--- src/rtl/keypad_scan_pkg.sv ---
// Shared types and helpers for the 4x4 keypad scanner.
// Holds the FSM state enumeration, the matrix dimensions and the column-strobe helpers.
package keypad_scan_pkg;

  localparam int COL_W = 4;
  localparam int ROW_W = 4;

  // Strobe pattern after reset; every rotation shifts it one column to the left.
  localparam logic [COL_W-1:0] COL_FIRST = 4'b0001;

  typedef enum logic [1:0] {
    SCAN,
    PRESS_DB,
    HELD,
    RELEASE_DB
  } scan_state_t;

  function automatic logic [COL_W-1:0] rotate_col(input logic [COL_W-1:0] col);
    return {col[COL_W-2:0], col[COL_W-1]};
  endfunction

  // The lowest set row index wins when several rows are active together.
  function automatic logic [1:0] lowest_row(input logic [ROW_W-1:0] rows);
    logic [1:0] idx;
    idx = 2'd0;
    for (int i = ROW_W - 1; i >= 0; i--) begin
      if (rows[i]) idx = 2'(i);
    end
    return idx;
  endfunction

  function automatic logic [1:0] col_index(input logic [COL_W-1:0] col);
    logic [1:0] idx;
    idx = 2'd0;
    for (int i = 0; i < COL_W; i++) begin
      if (col[i]) idx = 2'(i);
    end
    return idx;
  endfunction

endpackage

--- src/rtl/keypad_scan_divider.sv ---
// Wrap counter 0..DIV-1; tick is high during the last count of every period.
module scan_divider #(
  parameter int DIV = 1000
) (
  input  logic clk,
  input  logic rst,
  output logic tick
);

  localparam int W = (DIV > 1) ? $clog2(DIV) : 1;
  localparam logic [W-1:0] LAST = W'(DIV - 1);

  logic [W-1:0] count;

  always_ff @(posedge clk) begin
    if (!rst) begin
      count <= '0;
    end else if (count == LAST) begin
      count <= '0;
    end else begin
      count <= count + W'(1);
    end
  end

  assign tick = (count == LAST);

endmodule

--- src/rtl/keypad_scan.sv ---
// 4x4 keypad scanner: rotating column strobe, debounced press/release tracking of one key.
// Rows are synchronized, then sampled once per column on the divider's last cycle.
module keypad_scan
  import keypad_scan_pkg::*;
#(
  parameter int SCAN_DIV   = 1000,
  parameter int DEBOUNCE_N = 4
) (
  input  logic       clk,
  input  logic       rst,
  input  logic [3:0] row_in,
  output logic [3:0] col_out,
  output logic [3:0] key_code,
  output logic       key_valid,
  output logic       key_held,
  output logic       key_release
);

  localparam int CNT_W = $clog2(DEBOUNCE_N + 1);
  localparam logic [CNT_W-1:0] CNT_ONE    = CNT_W'(1);
  localparam logic [CNT_W-1:0] CNT_TARGET = CNT_W'(DEBOUNCE_N);
  localparam bit SINGLE_SAMPLE = (DEBOUNCE_N <= 1);

  scan_state_t      state, state_n;
  logic [3:0]       col_n;
  logic [1:0]       cand_row, cand_n;
  logic [CNT_W-1:0] stable_cnt, cnt_n, cnt_inc;
  logic [3:0]       code_n;
  logic             valid_n, held_n, release_n;
  logic [3:0]       row_meta, row_sync;
  logic             tick;
  logic             cand_bit;

  scan_divider #(
    .DIV(SCAN_DIV)
  ) u_divider (
    .clk (clk),
    .rst (rst),
    .tick(tick)
  );

  always_ff @(posedge clk) begin
    if (!rst) begin
      row_meta    <= '0;
      row_sync    <= '0;
      state       <= SCAN;
      col_out     <= COL_FIRST;
      cand_row    <= '0;
      stable_cnt  <= '0;
      key_code    <= '0;
      key_valid   <= 1'b0;
      key_held    <= 1'b0;
      key_release <= 1'b0;
    end else begin
      row_meta    <= row_in;
      row_sync    <= row_meta;
      state       <= state_n;
      col_out     <= col_n;
      cand_row    <= cand_n;
      stable_cnt  <= cnt_n;
      key_code    <= code_n;
      key_valid   <= valid_n;
      key_held    <= held_n;
      key_release <= release_n;
    end
  end

  assign cand_bit = row_sync[cand_row];
  assign cnt_inc  = stable_cnt + CNT_ONE;

  // Decisions are only taken on a divider tick; the column stays frozen while a key is tracked.
  always_comb begin
    state_n   = state;
    col_n     = col_out;
    cand_n    = cand_row;
    cnt_n     = stable_cnt;
    code_n    = key_code;
    valid_n   = 1'b0;
    held_n    = key_held;
    release_n = 1'b0;

    if (tick) begin
      case (state)
        SCAN: begin
          if (row_sync != '0) begin
            cand_n = lowest_row(row_sync);
            if (SINGLE_SAMPLE) begin
              state_n = HELD;
              cnt_n   = '0;
              valid_n = 1'b1;
              held_n  = 1'b1;
              code_n  = {col_index(col_out), lowest_row(row_sync)};
            end else begin
              state_n = PRESS_DB;
              cnt_n   = CNT_ONE;
            end
          end else begin
            col_n = rotate_col(col_out);
          end
        end

        PRESS_DB: begin
          if (cand_bit) begin
            if (cnt_inc >= CNT_TARGET) begin
              state_n = HELD;
              cnt_n   = '0;
              valid_n = 1'b1;
              held_n  = 1'b1;
              code_n  = {col_index(col_out), cand_row};
            end else begin
              cnt_n = cnt_inc;
            end
          end else begin
            state_n = SCAN;
            cnt_n   = '0;
            col_n   = rotate_col(col_out);
          end
        end

        HELD: begin
          if (!cand_bit) begin
            if (CNT_ONE >= CNT_TARGET) begin
              state_n   = SCAN;
              cnt_n     = '0;
              release_n = 1'b1;
              held_n    = 1'b0;
              col_n     = rotate_col(col_out);
            end else begin
              state_n = RELEASE_DB;
              cnt_n   = CNT_ONE;
            end
          end
        end

        RELEASE_DB: begin
          if (!cand_bit) begin
            if (cnt_inc >= CNT_TARGET) begin
              state_n   = SCAN;
              cnt_n     = '0;
              release_n = 1'b1;
              held_n    = 1'b0;
              col_n     = rotate_col(col_out);
            end else begin
              cnt_n = cnt_inc;
            end
          end else begin
            state_n = HELD;
            cnt_n   = '0;
          end
        end

        default: begin
          state_n = SCAN;
        end
      endcase
    end
  end

endmodule

--- config.mk ---
export PLATFORM = ihp-sg13g2
export DESIGN_NAME = keypad_scan
export DESIGN_NICKNAME = d
export VERILOG_FILES = /design/src/rtl/keypad_scan_pkg.sv /design/src/rtl/keypad_scan_divider.sv /design/src/rtl/keypad_scan.sv
export SDC_FILE = /design/constraint.sdc
export NUM_CORES = 1
export LEC_CHECK = 0
export BUFFER_PORTS_ARGS = -buffer_cell sg13g2_buf_2
export CORE_MARGIN = 20
export CORE_UTILIZATION = 38
export DETAILED_ROUTE_END_ITERATION = 16
export SETUP_SLACK_MARGIN = 0.05
export SLEW_MARGIN = 20
export SYNTH_ARGS = -nofsm -noshare
export SYNTH_HDL_FRONTEND = slang
export SYNTH_SLANG_ARGS = --single-unit
--- constraint.sdc ---
create_clock -name clk -period 1.7 [get_ports clk]
set_input_delay 0.34 -clock clk [delete_from_list [all_inputs] [get_ports clk]]
set_output_delay 0.34 -clock clk [all_outputs]
set_load 0.1 [all_outputs]
==> metrics.md, run 1 <==
| Metric | Value |
|---|---|
| Outcome | `finished clean` |
| H-tree depth | `3` |
| CTS root buf | `buf_4` |
| PwrDens | `457 nW/um^2` |
| Worst-Skew Late Latency | `0.23 ns` |
| N_diodes | `0` |
| Critical Path Start | `u_divider.count[0]$_SDFF_PP0_` |
| GPL Wtd Cong | `0.477` |
| Initial Util | `40.3%` |
| Area leader, netlist | `dfrbpq_1` |
| Fin crit share | `78.0%` |
| Post-Route Setup TNS | `0 ns` |
| CTS max path bufs | `2` |
| Hold Fails Final Rpt | `0` |
| MaxCap Viol Count | `0` |
| Remaining DRCs | `0` |
| Area of the core | `7260 sq um` |
| Share of layout cells above drive strength 1 | `12.2%` |
| Clk network pwr share | `25.1%` |
| Combinational Power Share | `3.6%` |
| Max-fanout violation count | `0` |
| Post-synthesis cell count | `156` |
| Chip height | `128 microns` |
| Maximum clock rate | `754 MHz` |
| Net Sw Power | `0.244 mW` |
| R2r worst-path depth | `6` |
| Headroom to the max-slew limit | `89.1%` |
| CP Max Fanout | `8` |
| Unrepaired setup endpoints after global routing | `no` |
| Yosys warns | `1` |
| # nets final | `225` |
| CTS Hold Buffers Added | `0` |
| CP required | `1.80 ns` |
| Io pins | `17` |
| Final Skew | `0.00692 ns` |
| Well tap count | `0` |
| Die area | `16300 sq um` |
| Buffers on Ports | `16` |
| Critical path class | `reg2reg` |
| PostCTS Resize Cnt | `0` |
| Leakage | `250 nW` |
| Crit path DAT | `1.42 ns` |
| Syn Area/Cell | `18.8 sq um` |
| Num CTS Buffers | `9` |
| Reg2reg start | `u_divider.count[0]$_SDFF_PP0_` |
| Initial DRC Count | `18` |
| Sequential power share | `71.3%` |
| CP Launch Type | `flop` |
| First-pass detailed-route iteration total | `4` |
| Cell variety after synth | `29` |
| Final ANT Viol Nets | `0` |
| Finished Core Util | `48.0%` |
| Worst min path class | `reg2reg` |
| Slew @ Worst Pin | `0.273 ns` |
| Finish-stage setup viols | `0` |
| Layout area overhead | `19.0%` |
| Routed wire length | `4070 microns` |
| Via-to-Cell Ratio | `5.02` |
| Vias after detailed routing | `1114` |
| WL per Instance | `18.3 microns` |
| Power Internal | `1.35 mW` |
| Hold Crit Depth | `1` |
| Crit Reg-Reg Endpoint | `key_code[2]$_SDFFE_PN0P_` |
| Critical Path Sink | `key_code[2]$_SDFFE_PN0P_` |
| CTS clk-pin slew, worst paths | `0.04 ns` |
| Initial antenna violation count | `0` |
| Fin crit period | `1.33 ns` |
| Postcts setup bufs | `0` |
| Seq/Total Area, Yosys | `58.6%` |
| First-pass GRT wire length | `6600 microns` |
| TritonCTS clock tree | `built` |
| Worst R2R Setup Slack | `0.37 ns` |
| Largest net degree at the start of global routing | `9` |
| # rows | `22` |
| Overall Global Routing Usage | `3.84%` |
| Crit. End Element | `flop` |
| Cell Area, Synth | `2930 sq um` |
| Metal3 wire length | `1620 microns` |
| Hpwl dp | `3090 microns` |
| Final slew viol count | `0` |
| Metal4 Wirelength | `4 microns` |
| Grt ovf | `0` |
| VDD IR max | `0.00246 V` |
| Metal2 WL | `2450 microns` |
| Post-synth top area share | `58.6%` |
| Synth top area cells | `dfrbpq_1, a21oi_1, nor2_1` |
| Main synth FF type | `dfrbpq_1` |
| Sink Count | `35` |
| #FFs+latches synth | `35` |
| Die Wd | `128 microns` |
| Sw Ratio | `15.3%` |
| Vias in the first global route | `1113` |
how the worst min path moves through the flow:
stage                           startpoint                     end  slack (ns)
finish              row_meta[3]$_SDFF_PN0_  row_sync[3]$_SDFF_PN0_        0.26
global route                     row_in[2]  row_meta[2]$_SDFF_PN0_        0.24
CTS                              row_in[3]  row_meta[3]$_SDFF_PN0_        0.26
detailed placement  row_meta[3]$_SDFF_PN0_  row_sync[3]$_SDFF_PN0_        0.25
global placement    row_meta[3]$_SDFF_PN0_  row_sync[3]$_SDFF_PN0_        0.25
floorplan           row_meta[0]$_SDFF_PN0_  row_sync[0]$_SDFF_PN0_        0.25
Yosys cell counts (all sizes together) (2+ instances only):
cell type / count
a21oi: 15
and2: 12
and3: 2
buf: 6
dfrbpq: 35
inv: 5
mux2: 4
nand2: 9
nand2b: 7
nand3: 6
nand3b: 2
nor2: 15
nor2b: 3
nor3: 4
nor4: 5
o21ai: 7
or3: 2
or4: 2
xnor2: 4
xor2: 5
cell families (layout without fill, tap and decap cells):
group / count (synthesis) / count (layout) / synth area share, %
simple gates: 71 / 71 / 22.6
flops: 35 / 35 / 58.6
compound gates: 24 / 24 / 7.68
buf+inv: 11 / 43 / 2.66
xor+xnor: 9 / 9 / 4.46
mux: 5 / 5 / 3.78
other cells: 1 / 35 / 0.248
cell usage in the layout, fill, tap and decap left out, types with 5 or more instances in the layout:
cell type | Yosys | layout
o21ai_1 | 7 | 7
a21oi_1 | 15 | 15
buf_4 | 1 | 9
buf_1 | 5 | 8
inv_1 | 5 | 10
nand3_1 | 6 | 6
and2_1 | 12 | 12
nand2b_1 | 7 | 7
dfrbpq_1 | 35 | 35
xor2_1 | 5 | 5
nor2_1 | 15 | 15
buf_2 | 0 | 16
tiehi | 1 | 35
nand2_1 | 9 | 9
layout make-up:
class,instances,area [sq um]
flip-flops and latches,35,1710
fillers,416,3780
tie cells,35,254
inverters,5,27.2
multi-input cells,109,1130
clock buffers,9,131
repair buffers,24,203
clock inverters,5,27.2
power by group through the flow:
stage,Clock (mW),Sequential [mW],Combinational [mW]
4_1_cts,0.415,1.14,0.0572
2_1_floorplan,0,1.16,0.0318
5_1_grt,0.446,1.14,0.0651
6_report,0.400,1.14,0.0576
3_5_place_dp,0,1.15,0.0570
3_3_place_gp,0,1.15,0.0568
registers in the layout (all words and copies together), names as in the netlist:
name	cells
cand_row	2
row_sync	4
u_divider.count	10
key_held	1
key_valid	1
col_out	4
row_meta	4
key_release	1
state	2
key_code	4
stable_cnt	2
critical path, stage by stage (launching register included):
cell and delay [ns]:
dfrbpq_1 0.22, nand3_1 0.16, or4_1 0.27, nor4_2 0.20, buf_1 0.19, o21ai_1 0.07
a21oi_1 0.08
metal layers:
metal   global-route usage, %  vias to the layer above  share of wire (%)
Metal3                   5.91                        4                 40
Metal4                      0                        0              0.098
Metal1                      -                      660                  -
Metal2                   9.96                      450                 60
Metal5                      0                        -                  0
through the flow:
step	area, sq um	std cells	hold WS (ns)	power [mW]	setup WS [ns]
2_1_floorplan	3180	190	0.249	1.19	0.481
3_3_place_gp	3330	208	0.250	1.21	0.375
3_5_place_dp	3330	208	0.253	1.21	0.381
4_1_cts	3490	222	0.256	1.61	0.355
5_1_grt	3490	222	0.239	1.65	0.180
6_report	3490	222	0.264	1.59	0.374
(Power assumes the default switching activity.)
==> run 2: changes to the inputs <==
Clock period 1.7 ns to 1.32 ns, I/O delays scaled along.
==> metrics.md, run 2 (synthesis gave the netlist of run 1 again) <==
| Metric | Value |
|---|---|
| Outcome | `finished clean` |
| Hold Startpoint | `row_in[2]` |
| # rows | `22` |
| Sequential cell area | `1720 sq um` |
| Sink Count | `35` |
| Most numerous cell on the critical path | `buf_2` |
| N_diodes | `0` |
| Top reg by flops | `u_divider.count` |
| Initial DRC Count | `30` |
| Io pins | `17` |
| Hold EP | `row_meta[2]$_SDFF_PN0_` |
| Slew @ Worst Pin | `0.220 ns` |
| Crit Reg-Reg Endpoint | `state[0]$_SDFFE_PN0P_` |
| Headroom to the max-slew limit | `91.2%` |
| Commonest cells after routing, fill and taps aside | `tiehi, dfrbpq_1, buf_1, buf_2` |
| Highest cell delay on the worst timing path | `0.21 ns` |
| CTS root buf | `buf_4` |
| Num CTS Buffers | `9` |
| Layout fillers | `417` |
| VDD IR max | `0.00335 V` |
| MaxCap Viol Count | `0` |
| CP Launch Type | `flop` |
| First-pass GRT wire length | `6880 microns` |
| Vias after detailed routing | `1159` |
| CP bufs+invs | `2` |
| Cell Chain, Critical Path | `nand4_1 > buf_2 > or4_1 > buf_2 > a221oi_1 > xnor2_1 > nor2_1` |
| GPL Wtd Cong | `0.477` |
| Overall Global Routing Usage | `3.89%` |
| Crit path DAT | `1.31 ns` |
| Post-route cell area | `3640 sq um` |
| Area occupied by multi-input gates | `1150 sq um` |
| Finish-stage setup viols | `0` |
| CTS clk-pin slew, worst paths | `0.04 ns` |
| Final slew viol count | `0` |
| Crit. End Element | `flop` |
| Max reg flops | `10` |
| Die Wd | `128 microns` |
| CTS max path bufs | `2` |
| Vias in the first global route | `1182` |
| Routed wire length | `4100 microns` |
| Worst min path class | `in2reg` |
| Max-fanout violation count | `0` |
| Largest net degree at the start of global routing | `9` |
| Via-to-Cell Ratio | `4.85` |
| TritonCTS clock tree | `built` |
| Initial antenna violation count | `0` |
| Unrepaired setup endpoints after global routing | `yes` |
| Final ANT Viol Nets | `0` |
| Chip height | `128 microns` |
| GRT busiest layer | `Metal2` |
| Slowest CP cell | `dfrbpq_1` |
| Final Skew | `0.00574 ns` |
| H-tree depth | `3` |
| Grt ovf | `0` |
| Reg2reg start | `u_divider.count[8]$_SDFF_PP0_` |
| Buffers on Ports | `16` |
| Leakage | `242 nW` |
| Hpwl dp | `2970 microns` |
| WL per Instance | `17.2 microns` |
| Post-Route Setup TNS | `0 ns` |
| GR Util Metal2 | `9.69%` |
| Worst-Skew Late Latency | `0.22 ns` |
| Family with the most delay on the worst path | `simple AND/OR/NAND/NOR gates` |
| Die area | `16300 sq um` |
| Area of the core | `7260 sq um` |
| Layout area overhead | `24.3%` |
| Remaining DRCs | `0` |
| Maximum clock rate | `829 MHz` |
| Most common cell after layout, fill and taps aside | `tiehi` |
| Fin crit period | `1.21 ns` |
| Placed cell count | `212` |
| Initial Util | `40.3%` |
| Fin crit share | `91.4%` |
| Area after DPL | `3360 sq um` |
| PwrDens | `563 nW/um^2` |
| CP Max Fanout | `8` |
| # nets final | `242` |
| Worst R2R Setup Slack | `0.11 ns` |
| Final std cells w/o fill | `239` |
| First-pass detailed-route iteration total | `4` |
| GR Util Metal4 | `0%` |
| Share of layout cells above drive strength 1 | `15.1%` |
| Well tap count | `0` |
| CP required | `1.43 ns` |
| Grt Metal3 use | `6.29%` |
| Hold Crit Depth | `2` |
| Critical path class | `reg2reg` |
| Hold Fails Final Rpt | `0` |
| R2r worst-path depth | `7` |
-- run 2: cell types whose count changed in the layout (fill, tap and decap cells not counted) --
cell	change
buf_1	+13
buf_2	+4
dfrbpq_1	-3
dfrbpq_2	+3
nor3_1	-1
nor3_2	+1
nor4_1	-1
nor4_2	+1
-- run 2: through the flow --
step | hold WS (ns) | setup WS [ns] | power, mW | utilization, %
finish | 0.196 | 0.113 | 2.05 | 50.1
global route | 0.164 | 0.0438 | 2.13 | 50.1
CTS | 0.182 | 0.0504 | 2.07 | 49.3
detailed placement | 0.251 | 0.0264 | 1.55 | 46.3
global placement | 0.251 | 0.0474 | 1.55 | 46.3
floorplan | 0.249 | 0.101 | 1.54 | -
-- run 2: how the worst max path moves through the flow --
stage                                to  slack (ns)                     startpoint  depth (start not counted)
2_1_floorplan  key_code[0]$_SDFFE_PN0P_        0.10  u_divider.count[0]$_SDFF_PP0_                          6
3_3_place_gp    col_out[3]$_SDFFE_PN0P_        0.05  u_divider.count[0]$_SDFF_PP0_                          6
3_5_place_dp    col_out[3]$_SDFFE_PN0P_        0.03  u_divider.count[0]$_SDFF_PP0_                          6
4_1_cts           key_held$_SDFFE_PN0P_        0.05  u_divider.count[0]$_SDFF_PP0_                          6
5_1_grt           state[0]$_SDFFE_PN0P_        0.04  u_divider.count[8]$_SDFF_PP0_                          7
6_report          state[0]$_SDFFE_PN0P_        0.11  u_divider.count[8]$_SDFF_PP0_                          7
-- run 2: power by group --
part           switching, mW  total, mW  internal, mW
clock                  0.243      0.504         0.261
sequential           0.00793       1.46          1.46
combinational         0.0537     0.0811        0.0274
-- run 2: repair_timing --
item / 4_1_cts / 5_1_grt
pin swaps: 2 / 6
resized for setup: 1 / 5
hold buffers: 0 / 0
setup buffers: 7 / 7
setup endpoints to repair: 6 / 15
-- run 2: area by class of cell --
class	count	share of cell area (%)
clock buffers	9	3.59
clock inverters	5	0.748
multi-input cells	109	31.5
flip-flops and latches	35	47.3
inverters	5	0.748
tie cells	35	6.98
repair buffers	41	9.17
-- run 2: layer usage --
metal,share of wire (%),wire length [microns]
Metal5,0,0
Metal3,40,1660
Metal2,58,2390
Metal4,1.3,55
==> run 3: changes to the inputs <==
Settings changed: BUFFER_PORTS_ARGS -buffer_cell sg13g2_buf_2 to default, DONT_BUFFER_PORTS from default to 1.
==> metrics.md, run 3 (synthesis gave the netlist of run 1 again) <==
| Metric | Value |
|---|---|
| Outcome | `finished clean` |
| Headroom to the max-slew limit | `82.3%` |
| Final slew viol count | `0` |
| GR Util Metal2 | `11.3%` |
| Max-fanout violation count | `0` |
| GR Util Metal4 | `0%` |
| PwrDens | `587 nW/um^2` |
| Buffers on Ports | `0` |
| Vias after detailed routing | `1131` |
| Initial DRC Count | `133` |
| Largest net degree at the start of global routing | `20` |
| Hold Fails Final Rpt | `0` |
| Worst R2R Setup Slack | `0.09 ns` |
| Hpwl dp | `3070 microns` |
| Fin crit period | `1.23 ns` |
| Crit Reg-Reg Endpoint | `state[0]$_SDFFE_PN0P_` |
| Final Skew | `0.00644 ns` |
| Critical path class | `reg2reg` |
| Worst hold slack | `0.108 ns` |
| Crit. End Element | `flop` |
| Unrepaired setup endpoints after global routing | `yes` |
| GPL Wtd Cong | `0.481` |
| VDD IR max | `0.00393 V` |
| Slew @ Worst Pin | `0.445 ns` |
| MaxCap Viol Count | `0` |
| Well tap count | `0` |
| Post-Route Setup TNS | `0 ns` |
| CP Max Fanout | `7` |
| # nets final | `223` |
| First-pass GRT wire length | `7250 microns` |
| N_diodes | `0` |
| First-pass detailed-route iteration total | `4` |
| WL per Instance | `18.9 microns` |
| Layout area overhead | `18.9%` |
| CP Launch Type | `flop` |
| CP bufs+invs | `0` |
| Die area | `16300 sq um` |
| GRT busiest layer | `Metal2` |
| Leakage | `245 nW` |
| Finish-stage setup viols | `0` |
| Via-to-Cell Ratio | `5.14` |
| Share of layout cells above drive strength 1 | `10.9%` |
| Family with the most delay on the worst path | `multiplexers` |
| Commonest cells after routing, fill and taps aside | `tiehi, dfrbpq_1, nor2_1, a21oi_1, buf_1` |
| Remaining DRCs | `0` |
| H-tree depth | `3` |
| Maximum clock rate | `816 MHz` |
| Slowest CP cell | `mux4_1` |
| Layout fillers | `443` |
| Io pins | `17` |
| Vias in the first global route | `1215` |
| Initial antenna violation count | `0` |
| Most common cell after layout, fill and taps aside | `tiehi` |
| Sink Count | `35` |
| Cell Chain, Critical Path | `mux4_1 > mux2_1 > a221oi_1 > xnor2_1 > nor2_1` |
| Max reg flops | `10` |
| Fin crit share | `92.9%` |
| TritonCTS clock tree | `built` |
| Overall Global Routing Usage | `4.15%` |
| Crit path DAT | `1.34 ns` |
| Hold Crit Depth | `1` |
| Routed wire length | `4150 microns` |
| Highest cell delay on the worst timing path | `0.33 ns` |
| Hold Startpoint | `rst` |
| Worst min path class | `in2reg` |
| Grt Metal3 use | `5.93%` |
| CTS root buf | `buf_4` |
| CP required | `1.44 ns` |
| Hold EP | `col_out[0]$_SDFFE_PN1P_` |
| Die Wd | `128 microns` |
| # rows | `22` |
| CTS clk-pin slew, worst paths | `0.04 ns` |
| R2r worst-path depth | `5` |
| Chip height | `128 microns` |
| Worst-Skew Late Latency | `0.23 ns` |
| Area of the core | `7260 sq um` |
| Reg2reg start | `cand_row[1]$_SDFFE_PN0P_` |
| Top reg by flops | `u_divider.count` |
| Final ANT Viol Nets | `0` |
| CTS max path bufs | `2` |
| Num CTS Buffers | `9` |
| Grt ovf | `0` |
| Initial Util | `40.3%` |
==> run 3: area by class of cell <==
class / count / area, sq um / area share (%)
Sequential cell: 35 / 1720 / 49.3
Clock inverter: 5 / 27.2 / 0.782
Timing Repair Buffer: 22 / 180 / 5.16
Inverter: 5 / 27.2 / 0.782
Tie cell: 35 / 254 / 7.30
Clock buffer: 9 / 131 / 3.75
Multi-Input combinational cell: 109 / 1140 / 32.9
==> run 3: how the worst max path moves through the flow <==
stage	slack [ns]	endpoint	depth (start not counted)	start
after detailed placement	0.07	col_out[1]$_SDFFE_PN0P_	6	u_divider.count[8]$_SDFF_PP0_
after global placement	0.09	key_code[2]$_SDFFE_PN0P_	6	u_divider.count[2]$_SDFF_PP0_
after floorplan	0.10	key_code[0]$_SDFFE_PN0P_	6	u_divider.count[0]$_SDFF_PP0_
final	0.09	state[0]$_SDFFE_PN0P_	5	cand_row[1]$_SDFFE_PN0P_
after global routing	0.02	key_code[2]$_SDFFE_PN0P_	6	u_divider.count[9]$_SDFF_PP0_
after CTS	0.05	col_out[1]$_SDFFE_PN0P_	6	u_divider.count[8]$_SDFF_PP0_
==> run 3: repair_timing <==
| action | CTS | global route |
|---|---|---|
| endpoints found under the setup margin | 0 | 16 |
| hold buffers | 0 | 0 |
| gates resized for setup | 0 | 9 |
| setup buffers | 0 | 4 |
==> run 3: stage by stage <==
step / instance area, sq um / std cells / total power, mW / utilization, % / setup WS, ns
CTS: 3420 / 216 / 2.06 / 47.1 / 0.0504
finish: 3480 / 220 / 2.04 / 47.9 / 0.0941
floorplan: 3180 / 190 / 1.54 / - / 0.101
detailed placement: 3260 / 202 / 1.55 / 44.9 / 0.0692
global route: 3480 / 220 / 2.12 / 47.9 / 0.0152
global placement: 3260 / 202 / 1.55 / 44.9 / 0.0950
==> run 3: where the power goes <==
group | switching (mW) | internal, mW | total (mW)
clock | 0.250 | 0.261 | 0.511
sequential | 0.00821 | 1.45 | 1.46
combinational | 0.0488 | 0.0221 | 0.0709
==> run 3: layer usage <==
layer	wire, microns	vias up
Metal2	2490	474
Metal3	1650	4
Metal1	-	653
Metal4	14	0
Metal5	0	-
